## src/rtl/hazard_ctrl.sv

```systemverilog
// hazard_ctrl: pipeline hazard controller (stalls, flushes, redirect, multi-cycle MDU occupancy)
//
// Ports:
//   clk, rst                  clock; asynchronous active-high reset
//   id_rs1/id_rs2, id_use_*   ID-stage source registers and their valid bits
//   exe_rd, exe_is_load/mdu   EXE-stage destination and instruction class
//   br_mispredict, br_target  EXE branch resolved wrong and the correct PC
//   dmem_req, dmem_ready      MEM-stage access pending / completing this cycle
//   stall_*, flush_*          per-stage hold and bubble controls
//   redirect_valid/_pc        fetch redirect on mispredict
//   mdu_done                  one-cycle pulse when a mul/div op leaves EXE
//   state                     0 RUN, 1 MEM_WAIT, 2 MDU_BUSY
//
// Build option: define HAZARD_PERF_EN to add perf_stall_cycles and
// perf_flush_events counters.
module hazard_ctrl #(
    parameter int ADDR_WIDTH = 16,
    parameter int MDU_LAT    = 8
) (
    input  logic                  clk,
    input  logic                  rst,
    input  logic [4:0]            id_rs1,
    input  logic [4:0]            id_rs2,
    input  logic                  id_use_rs1,
    input  logic                  id_use_rs2,
    input  logic [4:0]            exe_rd,
    input  logic                  exe_is_load,
    input  logic                  exe_is_mdu,
    input  logic                  br_mispredict,
    input  logic [ADDR_WIDTH-1:0] br_target,
    input  logic                  dmem_req,
    input  logic                  dmem_ready,
    output logic                  stall_if,
    output logic                  stall_id,
    output logic                  stall_exe,
    output logic                  stall_mem,
    output logic                  flush_id,
    output logic                  flush_exe,
    output logic                  flush_mem,
    output logic                  redirect_valid,
    output logic [ADDR_WIDTH-1:0] redirect_pc,
    output logic                  mdu_done,
    output logic [1:0]            state
`ifdef HAZARD_PERF_EN
    ,
    output logic [31:0]           perf_stall_cycles,
    output logic [31:0]           perf_flush_events
`endif
);
    typedef enum logic [1:0] {RUN = 2'd0, MEM_WAIT = 2'd1, MDU_BUSY = 2'd2} state_t;
    state_t     st;
    logic [7:0] cnt;
    logic       mem_hold, mispredict, mdu_start, load_use, mdu_busy, mdu_fin, raw_hit;
    always_comb begin
        // MDU_BUSY masks memory, branch and load-use terms entirely
        mem_hold   = (st != MDU_BUSY) & dmem_req & ~dmem_ready;
        // a mispredict is honoured in RUN and in the MEM_WAIT release cycle
        mispredict = (st != MDU_BUSY) & ~mem_hold & br_mispredict;
        mdu_start  = (st == RUN) & ~mem_hold & ~br_mispredict & exe_is_mdu;
        raw_hit    = (id_use_rs1 & (id_rs1 == exe_rd)) | (id_use_rs2 & (id_rs2 == exe_rd));
        load_use   = (st == RUN) & ~mem_hold & ~br_mispredict & ~exe_is_mdu &
                     exe_is_load & (exe_rd != 5'd0) & raw_hit;
        mdu_busy   = (st == MDU_BUSY) & (cnt != 8'd0);
        mdu_fin    = (st == MDU_BUSY) & (cnt == 8'd0);
        stall_if       = ~rst & (mem_hold | mdu_start | mdu_busy | load_use);
        stall_id       = ~rst & (mem_hold | mdu_start | mdu_busy | load_use);
        stall_exe      = ~rst & (mem_hold | mdu_start | mdu_busy);
        stall_mem      = ~rst & mem_hold;
        flush_id       = ~rst & mispredict;
        flush_exe      = ~rst & (mispredict | load_use);
        flush_mem      = ~rst & (mdu_start | mdu_busy);
        redirect_valid = ~rst & mispredict;
        redirect_pc    = redirect_valid ? br_target : '0;
        mdu_done       = ~rst & mdu_fin;
        state          = rst ? 2'd0 : st;
    end
    // start cycle plus MDU_LAT-2 counted cycles stall; the count-zero cycle completes
    always_ff @(posedge clk or posedge rst) begin
        if (rst) begin
            st  <= RUN;
            cnt <= 8'd0;
        end else begin
            st  <= mem_hold ? MEM_WAIT : (mdu_start | mdu_busy) ? MDU_BUSY : RUN;
            cnt <= mdu_start ? 8'(MDU_LAT - 2) : mdu_busy ? cnt - 8'd1 : 8'd0;
        end
    end
`ifdef HAZARD_PERF_EN
    always_ff @(posedge clk or posedge rst) begin
        if (rst) begin
            perf_stall_cycles <= 32'd0;
            perf_flush_events <= 32'd0;
        end else begin
            perf_stall_cycles <= perf_stall_cycles + {31'd0, stall_if};
            perf_flush_events <= perf_flush_events + {31'd0, flush_id | flush_exe | flush_mem};
        end
    end
`endif
endmodule

```

## config.mk

```make
export PLATFORM = ihp-sg13g2
export DESIGN_NAME = hazard_ctrl
export DESIGN_NICKNAME = d
export VERILOG_FILES = /design/src/rtl/hazard_ctrl.sv
export SDC_FILE = /design/constraint.sdc
export NUM_CORES = 1
export LEC_CHECK = 0
export ABC_CLOCK_PERIOD_IN_PS = 1200
export BUFFER_PORTS_ARGS = -buffer_cell sg13g2_buf_1
export CELL_PAD_IN_SITES_DETAIL_PLACEMENT = 1
export CELL_PAD_IN_SITES_GLOBAL_PLACEMENT = 2
export CORE_UTILIZATION = 20
export CTS_CLUSTER_SIZE = 6
export DETAILED_ROUTE_END_ITERATION = 8
export PLACE_DENSITY = 0.72
export REMOVE_ABC_BUFFERS = 1
export SETUP_SLACK_MARGIN = 0.4
export SYNTH_ARGS = -nofsm -noshare
export SYNTH_HDL_FRONTEND = slang
export SYNTH_SLANG_ARGS = --single-unit
```

## constraint.sdc

```tcl
create_clock -name clk -period 1.2 [get_ports clk]
set_clock_uncertainty 0.05 [all_clocks]
set_input_delay 0.24 -clock clk [delete_from_list [all_inputs] [get_ports clk]]
set_output_delay 0.24 -clock clk [all_outputs]
set_load 0.1 [all_outputs]
```

==> results of run 1 <==
## metal layers
layer	wire length (µm)	vias up
Metal5	0	-
Metal4	210	0
Metal3	2236	24
Metal2	3879	516
Metal1	-	582
## flip-flops by register name, indices dropped and copies added (netlist names)
name,count
st,2
cnt,8
## logic make-up (layout without fill, tap and decap cells)
logic type,Yosys count,in the layout,synth area share (%)
DFF,10,10,34.88
and+or+nand+nor,54,54,38.76
xor gates and xnor gates,14,14,14.47
buffers and inverters,10,141,6.331
AOI/OAI and AO/OA,7,7,5.556
## layout make-up
class	instances	share of cell area (%)
Inverter	5	0.8251
Multi-Input combinational cell	75	27.72
Sequential cell	10	15.07
Timing Repair Buffer	133	55.06
Clock buffer	3	1.320
## worst max-delay path by stage
stage,slack (ns),to,from
floorplan,-1.55,redirect_pc[0],dmem_req
finish,-0.44,cnt[4],cnt[0]
global route,-0.59,cnt[6],cnt[0]
detailed placement,-0.21,stall_if,exe_rd[0]
global placement,-0.17,stall_if,exe_rd[4]
CTS,-0.28,stall_if,cnt[2]
## per-stage QoR
stage                     worst slack (ns)  cells  setup TNS (ns)  power, mW  hold slack [ns]
after floorplan                     -1.546     90          -31.34      1.054           0.2168
after global placement             -0.1668    190          -2.063      1.399           0.2953
after detailed placement           -0.2082    190          -2.631      1.418           0.3099
after CTS                          -0.2777    218          -4.873      1.846           0.3318
after global routing               -0.5877    226          -7.002      2.190           0.3614
final                              -0.4431    226          -5.128      2.076           0.3437
## report_power, final
part / internal [mW] / switching, mW / total, mW
combinational: 0.683 / 0.659 / 1.34
sequential: 0.538 / 0.0273 / 0.566
clock: 0.0918 / 0.0764 / 0.168
total: 1.31 / 0.762 / 2.08
## placed cells by master (no fill, tap or decap), drive strengths merged
cell,Yosys,final
inv,5,5
nor4,8,8
or2,1,1
nand2b,7,7
nor3,2,2
nor2,6,6
dfrbpq,10,10
and2,17,17
o21ai,3,3
buf,5,136
a21oi,2,2
nand3,3,3
xnor2,5,5
nor2b,6,6
a21o,2,2
and3,1,1
or4,1,1
nand2,2,2
xor2,9,9
## what timing repair did
item | 4_1_cts | 5_1_grt
gates resized for setup | 17 | 48
pin swaps | 26 | 15
endpoints found under the hold margin | 0 | 0
setup buffers | 25 | 8
setup endpoints to repair | 36 | 41
## worst reg2reg max path, stage by stage (launching register included)
cell and delay (ns):
dfrbpq_2 0.19, nor4_2 0.19, buf_1 0.12, buf_1 0.07, buf_2 0.07, buf_1 0.06, buf_2 0.07, buf_2 0.08
buf_2 0.07, buf_1 0.06, buf_2 0.07, buf_2 0.07, buf_1 0.06, buf_1 0.07, buf_1 0.07, xnor2_1 0.08
nor2_1 0.08
==> impl_metrics.ini, run 1 <==
[sta]
drv_slew = 0
layout_setup_ws_ns = -0.4431
max_freq_ghz = 0.6086
relSlewSlack_pct = 91.49
drv_fanout = 0
final.min_clock_period_ns = 1.643
hold_viol = 0
worstMarginPinSlew_ns = 0.2135
rsz0062_at_grt = true
finalCritPeriodShare_pct = 136.9
setup_viol = 27

[yosys]
synth_cells = 95
synth_seq_cells = 10
syn_avg_cell_area_um2 = 14.78
synth.top_cell.area_share_pct = 34.88
yosysTopAreaCell = dfrbpq_1
synth.top_cells.by_count = 16 x and2_1, 10 x dfrbpq_1, 9 x xor2_1, 6 x nand2b_1, 6 x nor2_1
yosysSeqAreaShare_pct = 34.88
synth.cell_area_mm2 = 0.001404
ys.flop_type = dfrbpq_1
synth_area_leaders = dfrbpq_1 35%, and2_1 10%, xor2_1 9.3%, xnor2_1 5.2%, nor4_2 4.7%
yosysMostFrequentCell = and2_1
synthDistinctLibCells = 28
ys_warn_count = 1

[global_routing]
grt_pass1_vias = 1196
metal2_usage_pct = 16.19
track_usage_pct = 5.765
gr-max-usage-layer = Metal2
globalRoutemetal3Util_pct = 7.806
grt_max_degree = 9
grt.metal4_usage_pct = 0.1343
grt_pass1_wl_um = 8856
antenna_found_initial = 0
grt_overflow = 0

[clocking]
cts_htree_levels = 1
cts.path.max_buffers = 2
cts_tree = built
clkLatencyLatePin_ns = 0.17
cts_inserted_buffers = 3
cts_hold_buf = 0
clkTransAtPathRegs_ns = 0.04
clockRootBuffer = buf_4
clock-sinks = 10

[critical_path]
cp_slowest_stage_delay_ns = 0.19
rrSetupSlack_ns = -0.44
path_cells = nor4_2 -> buf_1 -> buf_1 -> buf_2 -> buf_1 -> buf_2 -> buf_2 -> buf_2 -> buf_1 -> buf_2 -> buf_2 -> buf_1 -> buf_1 -> buf_1 -> xnor2_1 -> nor2_1
r2r_cells = 16
crit_required_ns = 1.19
start_kind = register
cp.buffers_inverters = 13
path_depth = 16
path_delay_family = buffers and inverters
endpoint_kind = register
worst_r2r_endpoint = cnt[4]
slowest_stage = dfrbpq_2
crit_arrival_ns = 1.64
worstPathMaxFanout = 3
crit_top_cell = buf_1
critical_path_class = register to register
rr_startpoint = cnt[0]

[placed_design]
gp_congestion = 0.5927
port_buffers = 66
dpl_cell_area_mm2 = 0.002571
dp_hpwl_um = 4394

[finish]
area_growth_pct = 134.9
nNetsFinal = 268
final_core_util_pct = 49.75
fillers = 463
antenna-diode-count = 0
fin_area_mm2 = 0.003299
layout-drive-gt1-share_pct = 40.27
layout.area.seq_um2 = 497.1
multi_input_area_um2 = 914.5

[floorplanning]
die_area_mm2 = 0.01411
die_w_um = 118.8
dieHeight_um = 118.8
core_mm2 = 0.006630
n_tap_cell = 0
start_util_pct = 21.18
io_pins = 67
rows = 21

[worst_hold_path]
hp-class = register to register
min_from = cnt[0]
hold_path_depth = 2
whs_endpoint = cnt[0]

[route]
post_drt_wl_per_cell_um = 27.99
drc_errors = 0
drtIter0Drc = 68
vias = 1122
first_pass_iters = 4
postRouteAntennaNets = 0
routed_wl_um = 6325
routed_via_density = 4.965

[power]
vdd.ir_drop.worst_v = 0.004277
p_leak_nw = 225.3
power_density_mw_per_mm2 = 629.2

[run_status]
violations = setup timing
status = complete, but fails checks

[flow_run]
cap_violations = 0
Note: power is estimated with default switching activity, not from simulation.
==> run 2: changes to the inputs <==
CORE_MARGIN = 20   (was default)
==> run 2 against run 1 <==
Compared with the run above:
- sequential cell count unchanged
- maximum frequency rose by 0.43%
- the run still ends with setup timing unresolved
- cell count fell by 4.9%
- wire length down 9.4%
- clock power hardly changed
- count of clock-buffer cells in the layout is the same
- worst hold slack got worse by 0.038 ns
- via count down 7.6%
- first-iteration DRC count down 49%
==> impl_metrics.ini, run 2 (synthesis results as in run 1) <==
[clocking]
cts_inserted_buffers = 3
clockRootBuffer = buf_4
cts_tree = built
clock-sinks = 10
clkTransAtPathRegs_ns = 0.04
clkLatencyLatePin_ns = 0.17
cts.path.max_buffers = 2
cts_htree_levels = 1
cts_hold_buf = 0

[critical_path]
start_kind = register
r2r_cells = 16
crit_required_ns = 1.20
critical_path_class = register to register
worstPathMaxFanout = 3
crit_arrival_ns = 1.63
endpoint_kind = register

[route]
routed_wl_um = 5729
first_pass_iters = 4
routed_via_density = 4.823
drc_errors = 0
postRouteAntennaNets = 0
vias = 1037
drtIter0Drc = 35
post_drt_wl_per_cell_um = 26.65

[floorplanning]
dieHeight_um = 123.8
core_mm2 = 0.006630
die_area_mm2 = 0.01533
start_util_pct = 21.18
n_tap_cell = 0
io_pins = 67
die_w_um = 123.8
rows = 21

[global_routing]
antenna_found_initial = 0
grt_pass1_wl_um = 8359
track_usage_pct = 4.903
grt_max_degree = 9
grt_overflow = 0
grt_pass1_vias = 1132

[worst_hold_path]
hp-class = register to register
hold_path_depth = 2

[sta]
layout_setup_ws_ns = -0.4360
relSlewSlack_pct = 93.62
final.min_clock_period_ns = 1.636
finalCritPeriodShare_pct = 136.3
rsz0062_at_grt = true
worstMarginPinSlew_ns = 0.1601
max_freq_ghz = 0.6112
setup_viol = 25
drv_slew = 0
finalSetupTns_ns = -3.908
drv_fanout = 0
hold_viol = 0

[power]
power_density_mw_per_mm2 = 620.4
vdd.ir_drop.worst_v = 0.002884
p_leak_nw = 236.8
finalPower_mw = 1.903

[run_status]
status = complete, but fails checks
violations = setup timing

[finish]
reg_top3 = cnt x8, st x2
final-instance-count-excl-fill = 215
antenna-diode-count = 0
layout_commonest_cell = buf_1
fin_area_mm2 = 0.003068
nNetsFinal = 257
area_growth_pct = 118.5
final_core_util_pct = 46.28
largest_reg_flops = 8
mostFrequentLayoutCells = 69 x buf_1, 31 x buf_8, 18 x buf_2
regMostFlops = cnt
layout-drive-gt1-share_pct = 41.40

[placed_design]
dp.cells = 189
dpl_cell_area_mm2 = 0.002498
gp_congestion = 0.6266
dp_hpwl_um = 4626
port_buffers = 66

[flow_run]
cap_violations = 0
==> run 2: changes by cell type in the layout (fill, tap and decap cells not counted), sizes merged <==
| cell | delta |
|---|---|
| buf | -11 |
==> run 2: path summary, 6_finish.rpt <==
kind                       endpoint  startpoint  slack, ns
min reg2reg                  cnt[7]      cnt[7]       0.31
max in group asynchronous    cnt[6]         rst       0.47
min                          cnt[7]      cnt[7]       0.31
max reg2reg                  cnt[4]      cnt[1]      -0.44
max                          cnt[4]      cnt[1]      -0.44
min in group asynchronous    cnt[1]         rst       0.46
==> run 2: worst max-delay path, stage by stage (launching register included) <==
cell	delay, ns
dfrbpq_2	0.19
nor4_2	0.18
buf_1	0.11
buf_1	0.07
buf_1	0.07
buf_1	0.08
buf_1	0.08
buf_2	0.07
buf_2	0.07
buf_2	0.07
buf_2	0.07
buf_2	0.07
buf_2	0.06
buf_2	0.07
buf_2	0.07
xnor2_1	0.07
nor2_1	0.07
==> run 2: area by class of cell <==
type                       count  area (µm²)
timing repair buffer         122        1577
multi-input combinational     75       921.7
inverter                       5       29.03
sequential                    10       497.1
fill                         474        3562
clock buffer                   3       43.55
==> run 2: timing repair <==
item | 4_1_cts | 5_1_grt
gates resized for setup | 23 | 38
pin swaps | 22 | 17
endpoints found under the setup margin | 36 | 41
setup buffers | 16 | 7
==> run 2: through the flow <==
step	hold slack (ns)	setup slack [ns]
after floorplan	0.2168	-1.546
after global placement	0.2916	-0.1675
after detailed placement	0.2912	-0.2305
after CTS	0.3042	-0.2813
after global routing	0.3290	-0.5348
final	0.3056	-0.4360
==> run 2: where the power goes <==
group          switching (mW)  total [mW]  internal [mW]
Clock                  0.0736       0.166         0.0917
Sequential             0.0265       0.565          0.539
Combinational           0.597        1.17          0.575
Total                   0.698        1.90           1.21
==> run 2: layer usage <==
layer | share of wire [%] | wire, µm | track usage, % | vias to the layer above
Metal1 | - | - | - | 560
Metal2 | 63 | 3590 | 14.04 | 471
Metal3 | 37 | 2122 | 6.557 | 6
Metal4 | 0.28 | 16 | 0 | 0
Metal5 | 0 | 0 | 0 | -
==> run 3: changes to the inputs <==
ABC_AREA = 1   (was default)
CORE_MARGIN = default   (was 20)
CORE_UTILIZATION = 19   (was 20)
SLEW_MARGIN = 5   (was default)
==> run 3 against run 2 <==
Compared with the run above:
- the flow still finishes with violations (setup timing)
- register-to-register slack improved by 0.48 ns
- setup slack improved by 0.062 ns
- area after synthesis fell by 1.4%
- utilization fell by 2.2 points
- sequential power rose by 14%
- sequential cell count did not move
- non-clock buffer count fell by 8
- cell count rose by 5.6%
- wire length fell by 0.21%
==> impl_metrics.ini, run 3 <==
[yosys]
ys.flop_type = dfrbpq_1
yosysTopAreaCell = dfrbpq_1
syn_avg_cell_area_um2 = 12.14
synth.top_cell.area_share_pct = 35.39
yosysMostFrequentCell = nor2b_1
synthDistinctLibCells = 20
synth_cells = 114
synth.top_cells.by_count = 24 x nor2b_1, 20 x inv_1, 11 x nor2_1, 10 x dfrbpq_1, 8 x nor3_1
synth_area_leaders = dfrbpq_1 35%, nor2b_1 16%, inv_1 7.9%, nor2_1 5.8%, nor3_1 5.2%
synth_seq_cells = 10
synth.cell_area_mm2 = 0.001384
ys_warn_count = 1
yosysSeqAreaShare_pct = 35.39

[route]
first_pass_iters = 4
post_drt_wl_per_cell_um = 25.19
drc_errors = 0
vias = 1033
routed_wl_um = 5717
metal3_length_um = 1669
routed_via_density = 4.551
wl_metal4_um = 8
postRouteAntennaNets = 0
wirelength_metal2_um = 4039
drtIter0Drc = 50

[floorplanning]
die_w_um = 120.4
io_pins = 67
start_util_pct = 19.59
n_tap_cell = 0
dieHeight_um = 120.4
core_mm2 = 0.007065
die_area_mm2 = 0.01449
rows = 22

[flow_run]
cap_violations = 0

[global_routing]
grt_overflow = 0
grt_pass1_wl_um = 8388
antenna_found_initial = 0
grt_max_degree = 9
grt_pass1_vias = 1159
track_usage_pct = 5.274

[sta]
drv_fanout = 0
layout_setup_ws_ns = -0.3740
relSlewSlack_pct = 91.58
setup_viol = 25
drv_slew = 0
final.min_clock_period_ns = 1.574
hold_viol = 0
finalSetupTns_ns = -6.040
worstMarginPinSlew_ns = 0.2111
finalCritPeriodShare_pct = 131.2
max_freq_ghz = 0.6353
rsz0062_at_grt = true

[finish]
reg_top3 = cnt x8, st x2
layout-drive-gt1-share_pct = 36.12
largest_reg_flops = 8
fin_area_mm2 = 0.003117
nNetsFinal = 269
antenna-diode-count = 0
layout_commonest_cell = buf_1
mostFrequentLayoutCells = 76 x buf_1, 25 x buf_8, 16 x nor2b_2
final_core_util_pct = 44.12
regMostFlops = cnt
area_growth_pct = 125.2

[critical_path]
worstPathMaxFanout = 2
path_cells = nor2_2 -> nand3_1 -> nor3_2 -> nand3_1 -> nand2_2 -> nand2_2 -> nand2_2 -> nand3_1 -> buf_4 -> buf_8
rrSetupSlack_ns = 0.04
worst_r2r_endpoint = cnt[2]
critical_path_class = register to output port
r2r_cells = 9
rr_startpoint = cnt[0]
path_delay_family = simple AND/OR/NAND/NOR gates
path_depth = 10
cp_slowest_stage_delay_ns = 0.19
cp.buffers_inverters = 2
endpoint_kind = output port
crit_arrival_ns = 1.28
start_kind = register
crit_required_ns = 0.91
slowest_stage = dfrbpq_2

[placed_design]
gp_congestion = 0.5194
dp_hpwl_um = 4407
port_buffers = 66
dpl_cell_area_mm2 = 0.002544

[power]
finalPower_mw = 2.526
vdd.ir_drop.worst_v = 0.004750
power_density_mw_per_mm2 = 810.3
p_leak_nw = 257.0

[clocking]
cts_hold_buf = 0
cts_htree_levels = 1
clock-sinks = 10
clkTransAtPathRegs_ns = 0.04
cts_inserted_buffers = 3
cts_tree = built
cts.path.max_buffers = 2
clockRootBuffer = buf_4
clkLatencyLatePin_ns = 0.16

[run_status]
violations = setup timing
status = complete, but fails checks

[worst_hold_path]
hold_path_depth = 2
min_from = dmem_ready
hp-class = input port to register
whs_endpoint = st[0]
## run 3: worst max path at each step
stage	start	slack, ns	to
6_report	cnt[0]	-0.37	stall_id
5_1_grt	cnt[0]	-0.50	stall_id
3_3_place_gp	exe_rd[0]	-0.18	stall_if
4_1_cts	cnt[0]	-0.33	stall_id
3_5_place_dp	st[1]	-0.21	stall_id
2_1_floorplan	cnt[0]	-1.15	stall_id
## run 3: logic make-up after synthesis
family                    share of synthesized area (%)
AOI/OAI and AO/OA                                 6.160
xor gates and xnor gates                          6.291
buffers and inverters                             10.22
DFF                                               35.39
and+or+nand+nor                                   41.94
## run 3: layout make-up
class,count,area [µm²]
Timing Repair Buffer,114,1555
Fill cell,525,3948
Multi-Input combinational cell,80,880.0
Inverter,20,145.2
Clock buffer,3,43.55
Sequential cell,10,493.5
## run 3: what timing repair did
item                                    CTS  global route
resized for setup                        48            10
endpoints found under the setup margin   36            36
pin swaps                                 6             4
setup buffers                            13             3
## run 3: routing by layer
layer	global-route usage, %	vias up	part of all wire [%]
Metal5	0	-	0
Metal3	6.160	4	29
Metal4	0	0	0.14
Metal2	16.20	435	71
Metal1	-	594	-
## run 3: metrics by stage
stage | hold WS (ns) | setup slack [ns] | cells
after floorplan | 0.2093 | -1.152 | 110
after global placement | 0.2251 | -0.1809 | 208
after detailed placement | 0.2285 | -0.2146 | 208
after CTS | 0.1709 | -0.3337 | 224
after global routing | 0.1872 | -0.5007 | 227
final | 0.1723 | -0.3740 | 227
## run 3: power by group
group | switching, mW | internal, mW | total, mW
registers | 0.0371 | 0.604 | 0.642
clock network | 0.0703 | 0.0916 | 0.162
logic | 0.973 | 0.749 | 1.72
total | 1.08 | 1.44 | 2.53
